`src/rtl/reg_file_bank.sv`:
```
// ---------------------------------------------------------------------------
// reg_file_bank
//   Register file with two registered read ports, one write port and a
//   hardware clear sweep. Register 0 is hard-wired to zero. A clear request
//   (or reset) zeroes registers 1..NUM_REG-1, one per cycle. During the sweep
//   busy is high, writes and further clear requests are ignored, and both
//   read ports return zero.
//
//   Optional feature: define REGFILE_BYPASS_EN to forward write data to a
//   read port that addresses the register being written in the same cycle.
//
// Parameters
//   DATA_W    register width in bits
//   ADDR_W    address width; NUM_REG = 2**ADDR_W
//
// Ports
//   clock      single clock, rising-edge active
//   reset      asynchronous active-low reset
//   rs1, rs2   read addresses, ports 1 and 2
//   rd         write address
//   writedata  write data
//   write      write enable
//   clear      single-cycle request to zero all registers
//   reg1, reg2 registered read data, ports 1 and 2
//   busy       high while the clear sweep runs
// ---------------------------------------------------------------------------
module reg_file_bank #(
    parameter int DATA_W = 16,
    parameter int ADDR_W = 4
) (
    input  logic              clock,
    input  logic              reset,
    input  logic [ADDR_W-1:0] rs1,
    input  logic [ADDR_W-1:0] rs2,
    input  logic [ADDR_W-1:0] rd,
    input  logic [DATA_W-1:0] writedata,
    input  logic              write,
    input  logic              clear,
    output logic [DATA_W-1:0] reg1,
    output logic [DATA_W-1:0] reg2,
    output logic              busy
);

    localparam int NUM_REG = 2 ** ADDR_W;
    localparam logic [ADDR_W-1:0] PTR_FIRST = ADDR_W'(1);
    localparam logic [ADDR_W-1:0] PTR_LAST  = ADDR_W'(NUM_REG - 1);

    typedef enum logic {
        IDLE  = 1'b0,
        CLEAR = 1'b1
    } state_t;

    state_t            state;
    state_t            state_nxt;
    logic [ADDR_W-1:0] clear_ptr;
    logic [ADDR_W-1:0] clear_ptr_nxt;
    logic              wr_en_p0;

    // Storage has no reset: the sweep is the only mechanism that clears it.
    logic [DATA_W-1:0] mem [NUM_REG];

    assign busy     = (state == CLEAR);
    assign wr_en_p0 = write && !busy && (rd != '0);

    // ---- control: sweep FSM state register ----
    always_ff @(posedge clock or negedge reset) begin
        if (!reset) begin
            state     <= CLEAR;
            clear_ptr <= PTR_FIRST;
        end else begin
            state     <= state_nxt;
            clear_ptr <= clear_ptr_nxt;
        end
    end

    always_comb begin
        state_nxt     = state;
        clear_ptr_nxt = clear_ptr;
        case (state)
            IDLE: begin
                if (clear) begin
                    state_nxt     = CLEAR;
                    clear_ptr_nxt = PTR_FIRST;
                end
            end
            CLEAR: begin
                // Pointer parks on the last register instead of wrapping.
                if (clear_ptr == PTR_LAST) begin
                    state_nxt = IDLE;
                end else begin
                    clear_ptr_nxt = clear_ptr + PTR_FIRST;
                end
            end
            default: begin
                state_nxt = IDLE;
            end
        endcase
    end

    // ---- storage: sweep zeroing or normal write ----
    // A write in the same IDLE cycle as a clear request lands first; the
    // sweep that starts next cycle then zeroes it.
    always_ff @(posedge clock) begin
        if (busy) begin
            mem[clear_ptr] <= '0;
        end else if (wr_en_p0) begin
            mem[rd] <= writedata;
        end
    end

    // ---- read ports: one-cycle registered output ----
    always_ff @(posedge clock or negedge reset) begin
        if (!reset) begin
            reg1 <= '0;
        end else if (busy) begin
            reg1 <= '0;
`ifdef REGFILE_BYPASS_EN
        end else if (wr_en_p0 && (rs1 == rd)) begin
            reg1 <= writedata;
`endif
        end else if (rs1 == '0) begin
            reg1 <= '0;
        end else begin
            reg1 <= mem[rs1];
        end
    end

    always_ff @(posedge clock or negedge reset) begin
        if (!reset) begin
            reg2 <= '0;
        end else if (busy) begin
            reg2 <= '0;
`ifdef REGFILE_BYPASS_EN
        end else if (wr_en_p0 && (rs2 == rd)) begin
            reg2 <= writedata;
`endif
        end else if (rs2 == '0) begin
            reg2 <= '0;
        end else begin
            reg2 <= mem[rs2];
        end
    end

endmodule
```
`config.mk`:
```
export PLATFORM = ihp-sg13g2
export DESIGN_NAME = reg_file_bank
export DESIGN_NICKNAME = d
export VERILOG_FILES = /design/src/rtl/reg_file_bank.sv
export SDC_FILE = /design/constraint.sdc
export NUM_CORES = 1
export LEC_CHECK = 0
export BUFFER_PORTS_ARGS = -buffer_cell sg13g2_buf_2
export CAP_MARGIN = 20
export CORE_MARGIN = 20
export CORE_UTILIZATION = 55
export CTS_CLUSTER_DIAMETER = 50
export DETAILED_ROUTE_END_ITERATION = 12
export PLACE_DENSITY = 0.73
export SYNTH_ARGS = -nofsm -noshare
export SYNTH_HDL_FRONTEND = slang
export SYNTH_SLANG_ARGS = --single-unit
```
`constraint.sdc`:
```
create_clock -name clock -period 1.35 [get_ports clock]
set_input_delay 0.0675 -clock clock [delete_from_list [all_inputs] [get_ports clock]]
set_output_delay 0.0675 -clock clock [all_outputs]
set_load 0.005 [all_outputs]
```
# [Word-level counts from Yosys, hierarchy flattened]
# Memory sizes are Yosys's and may differ from the RTL's.
# Cells that the tools add are included.
[totals] reg_bits=37 latchBits=0 mem_bits_rw=256 romBits=0 out_inout_bits=33 wordCells=36 n_memories=1
[mem_list] name="mem" depth=16 word_bits=16 rd=2 rd_ports_with_merged_regs=0 write_ports=1 line="60" text="logic [DATA_W-1:0] mem [NUM_REG];"
[op_classes] n_addsub=1 n_mul=0 n_div=0 magnitude_cmp=0 eq_ne=3 shifts=0 n_mux=18 bitwise=1 reduce_logical=8
[ops] operator="$mux 16" n=5
[ops] operator="$reduce_or 16->1" n=1
[ops] operator="$mux 4" n=3
[ops] operator="$logic_not 4->1" n=2
[ops] operator="$mux 1" n=8
[ops] operator="$pmux 4 s2" n=1
[ops] operator="$add 4x1->4 const B" n=1
[ops] operator="$eq 4x4->1 const B" n=1
[ops] operator="$ne 2x2->1 const B" n=2
[ops] operator="$reduce_bool 4->1" n=1
[ops] operator="$logic_and 1x1->1" n=2
[ops] operator="$pmux 1 s2" n=1
[ops] operator="$reduce_and 2->1" n=1
[ops] operator="$logic_not 1->1" n=1
[ops] operator="$not 1->1" n=1

# [Depth between registers and ports, before layout]
# Gate-level depths: netlist of the first run.
[logic_depth] ltp_word=8 depth_mapped=9

# [Least setup slack after synthesis of the first run]
# No wires, ideal clock.
[synth_path] path_kind="flip-flop to flip-flop" startpoint="register state (netlist: busy)" endpoint="memory mem[2][11]" setup_time_ns=0.122 arrival_time_ns=1.108 setup_slack_ns=0.120 path_stages_with_launch=10 path_buffers=4 period_less_slack_ns=1.230 cell_sequence="dfrbpq_1 buf_8 nand2_1 a21oi_2 buf_4 mux2_1 nand2_1 buf_4 buf_4 mux2_1"
[synth_via] elab_chain_len=8
[synth_rtl] item="start: declaration" line="53" text="state_t state;"
[synth_rtl] item="start signal: assignment" line="71" text="state <= state_nxt;"
[synth_rtl] item="$logic_not 1->1" line="63" text="assign wr_en_p0 = write && !busy && (rd != '0);"
[synth_rtl] item="$logic_and 1x1->1 (2 in series)" line="63"
[synth_rtl] item="$mux 1" line="106" text="end else if (wr_en_p0) begin"
[synth_rtl] item="$mux 1" line="104" text="if (busy) begin"
[synth_rtl] item="$mux 1 (not written as such)" line="107" text="mem[rd] <= writedata;"
[synth_rtl] item="$reduce_or 16->1 (no source line)"
[synth_rtl] item="$mux 16 (no source line) (tied with other cells)"
[synth_rtl] item="end: declaration" line="60"
# Parallel ways exist; a longest one is shown, timed or not.

# [Worst setup path in the final report of the first run]
[layout_path] startpoint="register state (netlist: busy)" endpoint="memory mem[5][5]"
# Same word-level chain as after synthesis.

==> results_dict.tcl, run 1 <==
set metrics [dict create \
    yosys_warnings 1 \
    grt_pass1_vias 10500 \
    post-route-drc-count 0 \
    worst_pin_slew_ps 323 \
    critical-path-max-stage-delay_ps 250 \
    cp.required_ps 1550 \
    crit_type "flip-flop to flip-flop" \
    clock_sinks 293 \
    path_buf_inv 2 \
    ant_nets 0 \
    end_kind "flip-flop" \
    ys_seq_area_frac 0.516 \
    hold_viol_final 0 \
    rows 58 \
    fill_cells 2070 \
    fp.dieH_um 265 \
    gp_congestion 0.495 \
    status "complete, no violations" \
    preCtsSetupSlack_ps -138 \
    dpl.hpwl_mm 40.6 \
    max_slew_margin 0.871 \
    antenna_found_initial 0 \
    critPathMaxFanout 5 \
    maxCapViolations 0 \
    syn_inst 1086 \
    syn2layout_area_growth_pct 22.7 \
    viasPerCell 6.29 \
    layout_commonest_cell "dfrbpq_1" \
    wl_metal3_mm 24.5 \
    critical_path.cell_chain "buf_8 > nand3_1 > nand3_1 > o21ai_1 > and2_2 > buf_2 > mux2_1" \
    reg2reg_from "busy" \
    wl_per_cell_um 35.4 \
    root_buffer "buf_8" \
    p_leak_nw 1220 \
    hold_depth 3 \
    syn_area_per_cell_sq_um 25.6 \
    slowest_stage "o21ai_1" \
    setup_ws_ps 26.5 \
    startpoint_type "flip-flop" \
    rsz0062_at_grt "true" \
    period_share 0.980 \
    grt_first_pass_wirelength_mm 81.9 \
    max_freq_mhz 756 \
    pin_count 65 \
    grt_overflow_total 0 \
    synth_cell_types 29 \
    rr_worst_depth 7 \
    clockBufferDepth 3 \
    min_path_type "input port to flip-flop" \
    cts_max_level 3 \
    cpMostUsedCell "nand3_1" \
    io_buffers 64 \
    crit_family "simple AND/OR/NAND/NOR gates" \
    ys_ff_latch 293 \
    final_cells 1553 \
    vias 9769 \
    cts_buffers 53 \
    rrSetupSlack_ps 30 \
    grt_max_degree 9 \
    layout_common_cells "dfrbpq_1, mux2_1, tiehi" \
    drv_fanout 0 \
    final-max-slew-violation-count 0 \
    dieWidth_um 265 \
    first_pass_iters 4 \
    dieArea_sq_mm 0.0701 \
    cts_tree "done" \
    hp-start "writedata[8]" \
    fin_worst_skew_ps 13.5 \
    start_util 0.564 \
    grtUsageTotal 0.103 \
    n_antenna_cell 0 \
    ir_drop_uv 11800 \
    final_nets 1559 \
    period_minus_slack_ps 1320 \
    dp_cells 1462 \
    holdPathEnd "mem[13][8]" \
    arrival_ps 1520 \
    initialDrtViolationCount 404 \
    yosys_most_used_dff "dfrbpq_1" \
    drt-total-wl_mm 55.0 \
    finalSetupViolCount 0 \
    drive_gt1_frac 0.183 \
    tns_ps 0 \
    r2r-end "mem[5][5]" \
    wl_metal2_mm 29.5 \
    synth_area_sq_mm 0.0278 \
    tap_cells 0 \
    p_per_area_mw_per_mm2 957 \
    path_clk_slew_ps 30 \
    core_sq_mm 0.0493 \
    dr_wl_metal4_um 981 \
    insertion_delay_ps 320 \
]
-- Yosys cell counts, types with 3 or more instances --
cell type,count,area [sq um]
dfrbpq_1,293,14400
nand3b_1,4,50.8
a21oi_1,39,354
a21o_1,17,216
o21ai_1,42,381
nor2_1,6,43.5
mux4_1,126,4800
buf_2,40,363
nand3_1,3,27.2
nand2b_1,5,45.4
nand2_1,44,319
inv_1,3,16.3
nand4_1,4,43.5
mux2_1,258,4680
nor3_1,4,36.3
buf_1,49,356
buf_4,23,334
and2_1,41,372
nor2b_1,58,526
buf_8,13,307
-- metal layers --
metal   global-route usage  up-vias  share of wire
Metal1                   -     5013              -
Metal2               0.252     4597           0.54
Metal3               0.168      156           0.45
Metal4             0.00136        3          0.018
Metal5                   0        -        0.00013
-- worst min-delay path, stage by stage --
cell,delay (ps)
buf_2,60
and2_1,100
mux2_1,120
-- how the worst max path moves through the flow --
stage | startpoint | to | slack (ps) | cells past startpoint
5_1_grt | busy | mem[5][1] | -40 | 7
6_report | busy | mem[5][5] | 30 | 7
4_1_cts | busy | mem[4][4] | -60 | 8
3_3_place_gp | busy | mem[11][13] | -110 | 7
2_1_floorplan | busy | mem[2][11] | 120 | 9
3_5_place_dp | busy | mem[11][6] | -140 | 7
-- logic make-up (layout without fill, tap and decap cells) --
group | Yosys count | after routing | share of synthesized area
DFF | 293 | 293 | 0.516
other | 1 | 256 | 0.000261
buffers and inverters | 128 | 340 | 0.0495
muxes | 384 | 384 | 0.341
and+or+nand+nor | 179 | 179 | 0.0570
AOI/OAI and AO/OA | 101 | 101 | 0.0358
-- report_power, final --
| group | switching (mW) | internal, mW |
|---|---|---|
| Clock | 2.88 | 6.17 |
| Combinational | 2.45 | 4.33 |
| Sequential | 1.28 | 15.5 |
-- final cells by class --
| type | instances | area [sq um] | share of cell area |
|---|---|---|---|
| Clock buffer | 64 | 2600 | 0.0762 |
| Clock inverter | 17 | 120 | 0.00351 |
| Inverter | 3 | 16.3 | 0.000479 |
| Multi-Input combinational cell | 664 | 12100 | 0.355 |
| Sequential cell | 293 | 14400 | 0.421 |
| Tie cell | 256 | 1860 | 0.0545 |
| Timing Repair Buffer | 256 | 3030 | 0.0890 |
-- timing repair --
action,CTS,global route
endpoints found under the hold margin,8,0
resized for setup,6,41
setup endpoints to repair,75,255
setup buffers,3,7
hold buffers,2,0
pin swaps,2,10
-- stage by stage --
step / area, sq um / total power [mW] / hold WS, ps / utilization
2_1_floorplan: 29600 / 21.6 / 143 / -
3_3_place_gp: 31100 / 23.2 / 233 / 0.631
3_5_place_dp: 31100 / 23.4 / 233 / 0.631
4_1_cts: 33900 / 32.4 / 33.9 / 0.688
5_1_grt: 34100 / 33.6 / 49.0 / 0.692
6_report: 34100 / 32.6 / 62.5 / 0.692
-- sequential cells by signal, indices dropped and copies added (netlist names) --
signal     cells
reg1          16
reg2          16
clear_ptr      4
mem          256
busy           1
(Power assumes the default switching activity.)
==> inputs of run 2 (changes only) <==
Settings changed: CORE_ASPECT_RATIO from default to 1.2.
==> run 2 against run 1 <==
Net effect: via count fell by 1.5%; cell count is 0.71% lower; combinational power decreased by 3%; sequential power about the same; highest routed layer is now Metal4.
==> results_dict.tcl, run 2 (synthesis gave the netlist of run 1 again) <==
set metrics [dict create \
    rows 64 \
    grt_overflow_total 0 \
    rrSetupSlack_ps 50 \
    grt_pass1_vias 10300 \
    dieArea_sq_mm 0.0702 \
    largest_reg_flops 256 \
    dr_wl_metal4_mm 1.14 \
    viasPerCell 6.24 \
    initialDrtViolationCount 475 \
    cts_tree "done" \
    startpoint_type "flip-flop" \
    worst_pin_slew_ps 284 \
    crit_type "flip-flop to flip-flop" \
    hold_viol_final 0 \
    final_nets 1551 \
    r2r-end "mem[5][1]" \
    path_clk_slew_ps 30 \
    cts_max_level 3 \
    p_per_area_mw_per_mm2 947 \
    fin_worst_skew_ps 10.6 \
    dpl.hpwl_mm 41.0 \
    layout_commonest_cell "dfrbpq_1" \
    io_buffers 64 \
    clockBufferDepth 3 \
    grt_max_degree 9 \
    setup_ws_ps 49.4 \
    fill_cells 2137 \
    insertion_delay_ps 330 \
    rr_worst_depth 8 \
    preCtsSetupSlack_ps -129 \
    final-max-slew-violation-count 0 \
    largestRegisters "mem: 256 flops, reg1: 16 flops, reg2: 16 flops" \
    end_kind "flip-flop" \
    start_util 0.561 \
    drt-total-wl_mm 55.6 \
    drv_fanout 0 \
    tns_ps 0 \
    syn2layout_area_growth_pct 21.5 \
    drive_gt1_frac 0.172 \
    period_share 0.963 \
    cts_buffers 50 \
    arrival_ps 1500 \
    root_buffer "buf_8" \
    fp.dieH_um 286 \
    antenna_found_initial 0 \
    core_sq_mm 0.0496 \
    vias 9620 \
    wl_metal2_mm 29.8 \
    dieWidth_um 245 \
    cp.required_ps 1550 \
    ant_nets 0 \
    tap_cells 0 \
    grt_first_pass_wirelength_mm 82.2 \
    pin_count 65 \
    finalSetupViolCount 0 \
    max_freq_mhz 769 \
    status "complete, no violations" \
    power_mw 32.0 \
    post-route-drc-count 0 \
    first_pass_iters 4 \
    layout_common_cells "dfrbpq_1, mux2_1, tiehi" \
    dp_cells 1459 \
    wl_per_cell_um 36.1 \
    top_register "mem" \
    period_minus_slack_ps 1300 \
    min_path_type "input port to async pin" \
    final_cells 1542 \
    maxCapViolations 0 \
    max_slew_margin 0.887 \
    ir_drop_uv 7360 \
    gp_congestion 0.525 \
    wl_metal3_mm 24.6 \
    grtUsageTotal 0.104 \
    p_leak_nw 1250 \
    critPathMaxFanout 8 \
    reg2reg_from "busy" \
    clock_sinks 293 \
    n_antenna_cell 0 \
]
run 2: changes by cell type in the layout (fill, tap and decap cells not counted), sizes merged:
cell,previous run,this run
buf,318,308
dlygate4sd3,2,1
run 2: worst max path at each step:
stage	to	cells past startpoint	slack, ps	start
6_report	mem[5][1]	8	50	busy
5_1_grt	mem[5][1]	7	-30	clear_ptr[3]
4_1_cts	mem[8][0]	8	7	busy
3_5_place_dp	mem[8][0]	7	-130	busy
3_3_place_gp	mem[8][0]	7	-60	busy
2_1_floorplan	mem[2][11]	9	120	busy
run 2: repair_timing:
action	CTS	global route
pin swaps	1	6
setup buffers	3	4
hold endpoints to repair	3	0
gates resized for setup	11	19
hold buffers	1	0
setup endpoints to repair	66	234
run 2: cell type report:
type	instances	area, sq um	area share
tie cells	256	1860	0.0550
inverters	3	16.3	0.000484
clock inverters	17	120	0.00355
clock buffers	58	2410	0.0715
flip-flops and latches	293	14400	0.425
repair buffers	251	2900	0.0858
multi-input cells	664	12100	0.359
run 2: per-stage QoR:
stage          hold slack (ps)   util  instance area, sq um
5_1_grt                   38.0  0.681                 33800
3_3_place_gp               223  0.626                 31000
2_1_floorplan              143      -                 29600
4_1_cts                   41.6  0.679                 33700
3_5_place_dp               237  0.626                 31000
6_report                  61.7  0.681                 33800
run 2: per-layer routing:
metal,vias to the layer above,global-route usage,part of all wire
Metal5,-,0,0
Metal2,4453,0.264,0.54
Metal4,0,0.000252,0.021
Metal1,4997,-,-
Metal3,170,0.165,0.44
run 2: worst max-delay path: stages (launching register included):
cell and delay [ps]:
dfrbpq_2 220, buf_8 100, and2_1 110, nand3b_1 120, o21ai_1 70, buf_2 140, and2_2 150, buf_8 110
mux2_1 170
run 2: report_power, final:
part / switching [mW] / internal (mW)
Clock: 2.81 / 5.74
Combinational: 2.41 / 4.19
Sequential: 1.33 / 15.5
==> inputs of run 3 (changes only) <==
Settings changed: CORE_UTILIZATION 55 to 60, GPL_TIMING_DRIVEN from default to 0, PLACE_DENSITY 0.73 to 0.79.
==> run 3 against run 2 <==
Net effect: the run now ends with setup timing unresolved; first-iteration DRC count up 84%; register-to-register slack worse by 90 ps; worst setup slack worse by 120 ps; global-route usage increased by 2.2 points; final area is 8.5% higher; highest routed layer is now Metal5; die area fell by 7.1%.
==> results_dict.tcl, run 3 (synthesis gave the netlist of run 1 again) <==
set metrics [dict create \
    layout_common_cells "dfrbpq_1, mux2_1, tiehi" \
    dieWidth_um 236 \
    end_kind "flip-flop" \
    period_share 1.05 \
    insertion_delay_ps 330 \
    critical-path-max-stage-delay_ps 440 \
    place_area_sq_mm 0.0308 \
    ir_drop_uv 14300 \
    switching_power_mw 7.32 \
    core_sq_mm 0.0453 \
    p_leak_nw 923 \
    slowest_stage "buf_1" \
    clockBufferDepth 3 \
    path_buf_inv 4 \
    switching_share 0.214 \
    drv_fanout 0 \
    largestRegisters "mem: 256 flops, reg1: 16 flops, reg2: 16 flops" \
    setup_ws_ps -71.8 \
    grt_overflow_total 0 \
    pin_count 65 \
    cpMostUsedCell "buf_2" \
    top_register "mem" \
    post-route-drc-count 0 \
    postLayoutCoreUtil 0.809 \
    hold_depth 3 \
    final_area_sq_mm 0.0366 \
    critPathMaxFanout 8 \
    final_nets 1654 \
    io_buffers 57 \
    startpoint_type "input port" \
    drive_gt1_frac 0.203 \
    dieArea_sq_mm 0.0652 \
    finalSetupViolCount 29 \
    fp.dieH_um 276 \
    min_path_type "input port to flip-flop" \
    rsz0062_at_grt "true" \
    grt_first_pass_wirelength_mm 90.6 \
    rrSetupSlack_ps -40 \
    path_clk_slew_ps 30 \
    cts_tree "done" \
    antenna_found_initial 0 \
    crit_type "input port to flip-flop" \
    arrival_ps 1590 \
    whs_ps 77.6 \
    violations "setup timing" \
    status "finished, violations left" \
    ant_nets 0 \
    critical_path.cell_chain "buf_2 > buf_4 > buf_2 > buf_1 > mux4_1 > a21oi_1 > o21ai_1" \
    p_int_mw 26.9 \
    cts_buffers 50 \
    worst_pin_slew_ps 520 \
    max_slew_margin 0.793 \
    cts_max_level 3 \
    p_comb_frac 0.251 \
    drt-total-wl_mm 67.6 \
    p_per_area_mw_per_mm2 935 \
    grt_pass1_vias 10600 \
    vias 11000 \
    power_mw 34.2 \
    tap_cells 0 \
    rr_worst_depth 10 \
    dpl.hpwl_mm 47.6 \
    final_cells 1642 \
    rows 61 \
    maxCapViolations 0 \
    hp-start "writedata[14]" \
    max_freq_mhz 703 \
    clock_sinks 293 \
    holdPathEnd "mem[1][14]" \
    dp_cells 1483 \
    crit_family "buffers and inverters" \
    fin_worst_skew_ps 9.59 \
    grt_max_degree 9 \
    wl_per_cell_um 41.2 \
    cp.required_ps 1520 \
    viasPerCell 6.71 \
    period_minus_slack_ps 1420 \
    n_antenna_cell 0 \
    start_util 0.614 \
    gp_congestion 0.505 \
    hold_viol_final 0 \
    largest_reg_flops 256 \
    initialDrtViolationCount 874 \
    r2r-end "mem[8][14]" \
    grtUsageTotal 0.126 \
    layout_commonest_cell "dfrbpq_1" \
    clockPowerShare 0.255 \
    p_seq_frac 0.494 \
    reg2reg_from "busy" \
    final-max-slew-violation-count 0 \
    root_buffer "buf_8" \
    first_pass_iters 5 \
    syn2layout_area_growth_pct 31.8 \
]
## run 3: changes by cell type in the layout (fill, tap and decap cells not counted), moves of 5 or more
cell | before | now
buf_16 | 48 | 96
and2_2 | 8 | 15
inv_1 | 11 | 6
buf_2 | 106 | 92
buf_1 | 75 | 127
and2_1 | 33 | 26
buf_8 | 51 | 68
## run 3: per-layer routing
| metal | track usage | routed length (um) | vias up |
|---|---|---|---|
| Metal5 | 0 | 68 | - |
| Metal4 | 0.00519 | 4640 | 6 |
| Metal3 | 0.189 | 27400 | 511 |
| Metal2 | 0.324 | 35500 | 5287 |
| Metal1 | - | - | 5216 |
## run 3: worst max path at each step
stage | cells past startpoint | from | slack [ps] | to
after global placement | 6 | rs2[0] | -100 | reg2[5]
after detailed placement | 12 | busy | -830 | mem[11][9]
final | 7 | rs2[0] | -70 | reg2[4]
after global routing | 10 | busy | -110 | mem[7][14]
after floorplan | 9 | busy | 120 | mem[2][11]
after CTS | 10 | busy | -20 | mem[8][13]
## run 3: what timing repair did
action | 4_1_cts | 5_1_grt
hold buffers | 1 | 0
cloned | 0 | 0
setup buffers | 28 | 76
endpoints found under the hold margin | 3 | 0
gates resized for setup | 206 | 115
endpoints found under the setup margin | 288 | 251
pin swaps | 20 | 41
## run 3: worst min-delay path, cell delays in order
cell	delay, ps
buf_2	60
and2_2	120
mux2_1	120
## run 3: layout make-up
type,count,area (sq um)
fill,1383,8640
buffer,108,2130
timing repair buffer,246,3560
sequential,293,14400
clock buffer,59,2460
tie,256,1860
multi-input combinational,664,12100
clock inverter,13,96.2
inverter,3,23.6
## run 3: stage by stage
step / setup slack (ps) / setup TNS (ps)
2_1_floorplan: 120 / 0
3_3_place_gp: -105 / -9450
3_5_place_dp: -829 / -161660
4_1_cts: -19.6 / -228
5_1_grt: -111 / -8450
6_report: -71.8 / -576
## run 3: power groups by stage
stage          combinational [mW]  sequential (mW)  clock, mW
3_3_place_gp                 6.22             16.7          0
6_report                     8.60             16.9       8.74
2_1_floorplan                5.23             16.4          0
3_5_place_dp                 6.57             16.9          0
4_1_cts                      7.50             16.8       8.66
5_1_grt                      8.95             17.1       9.02
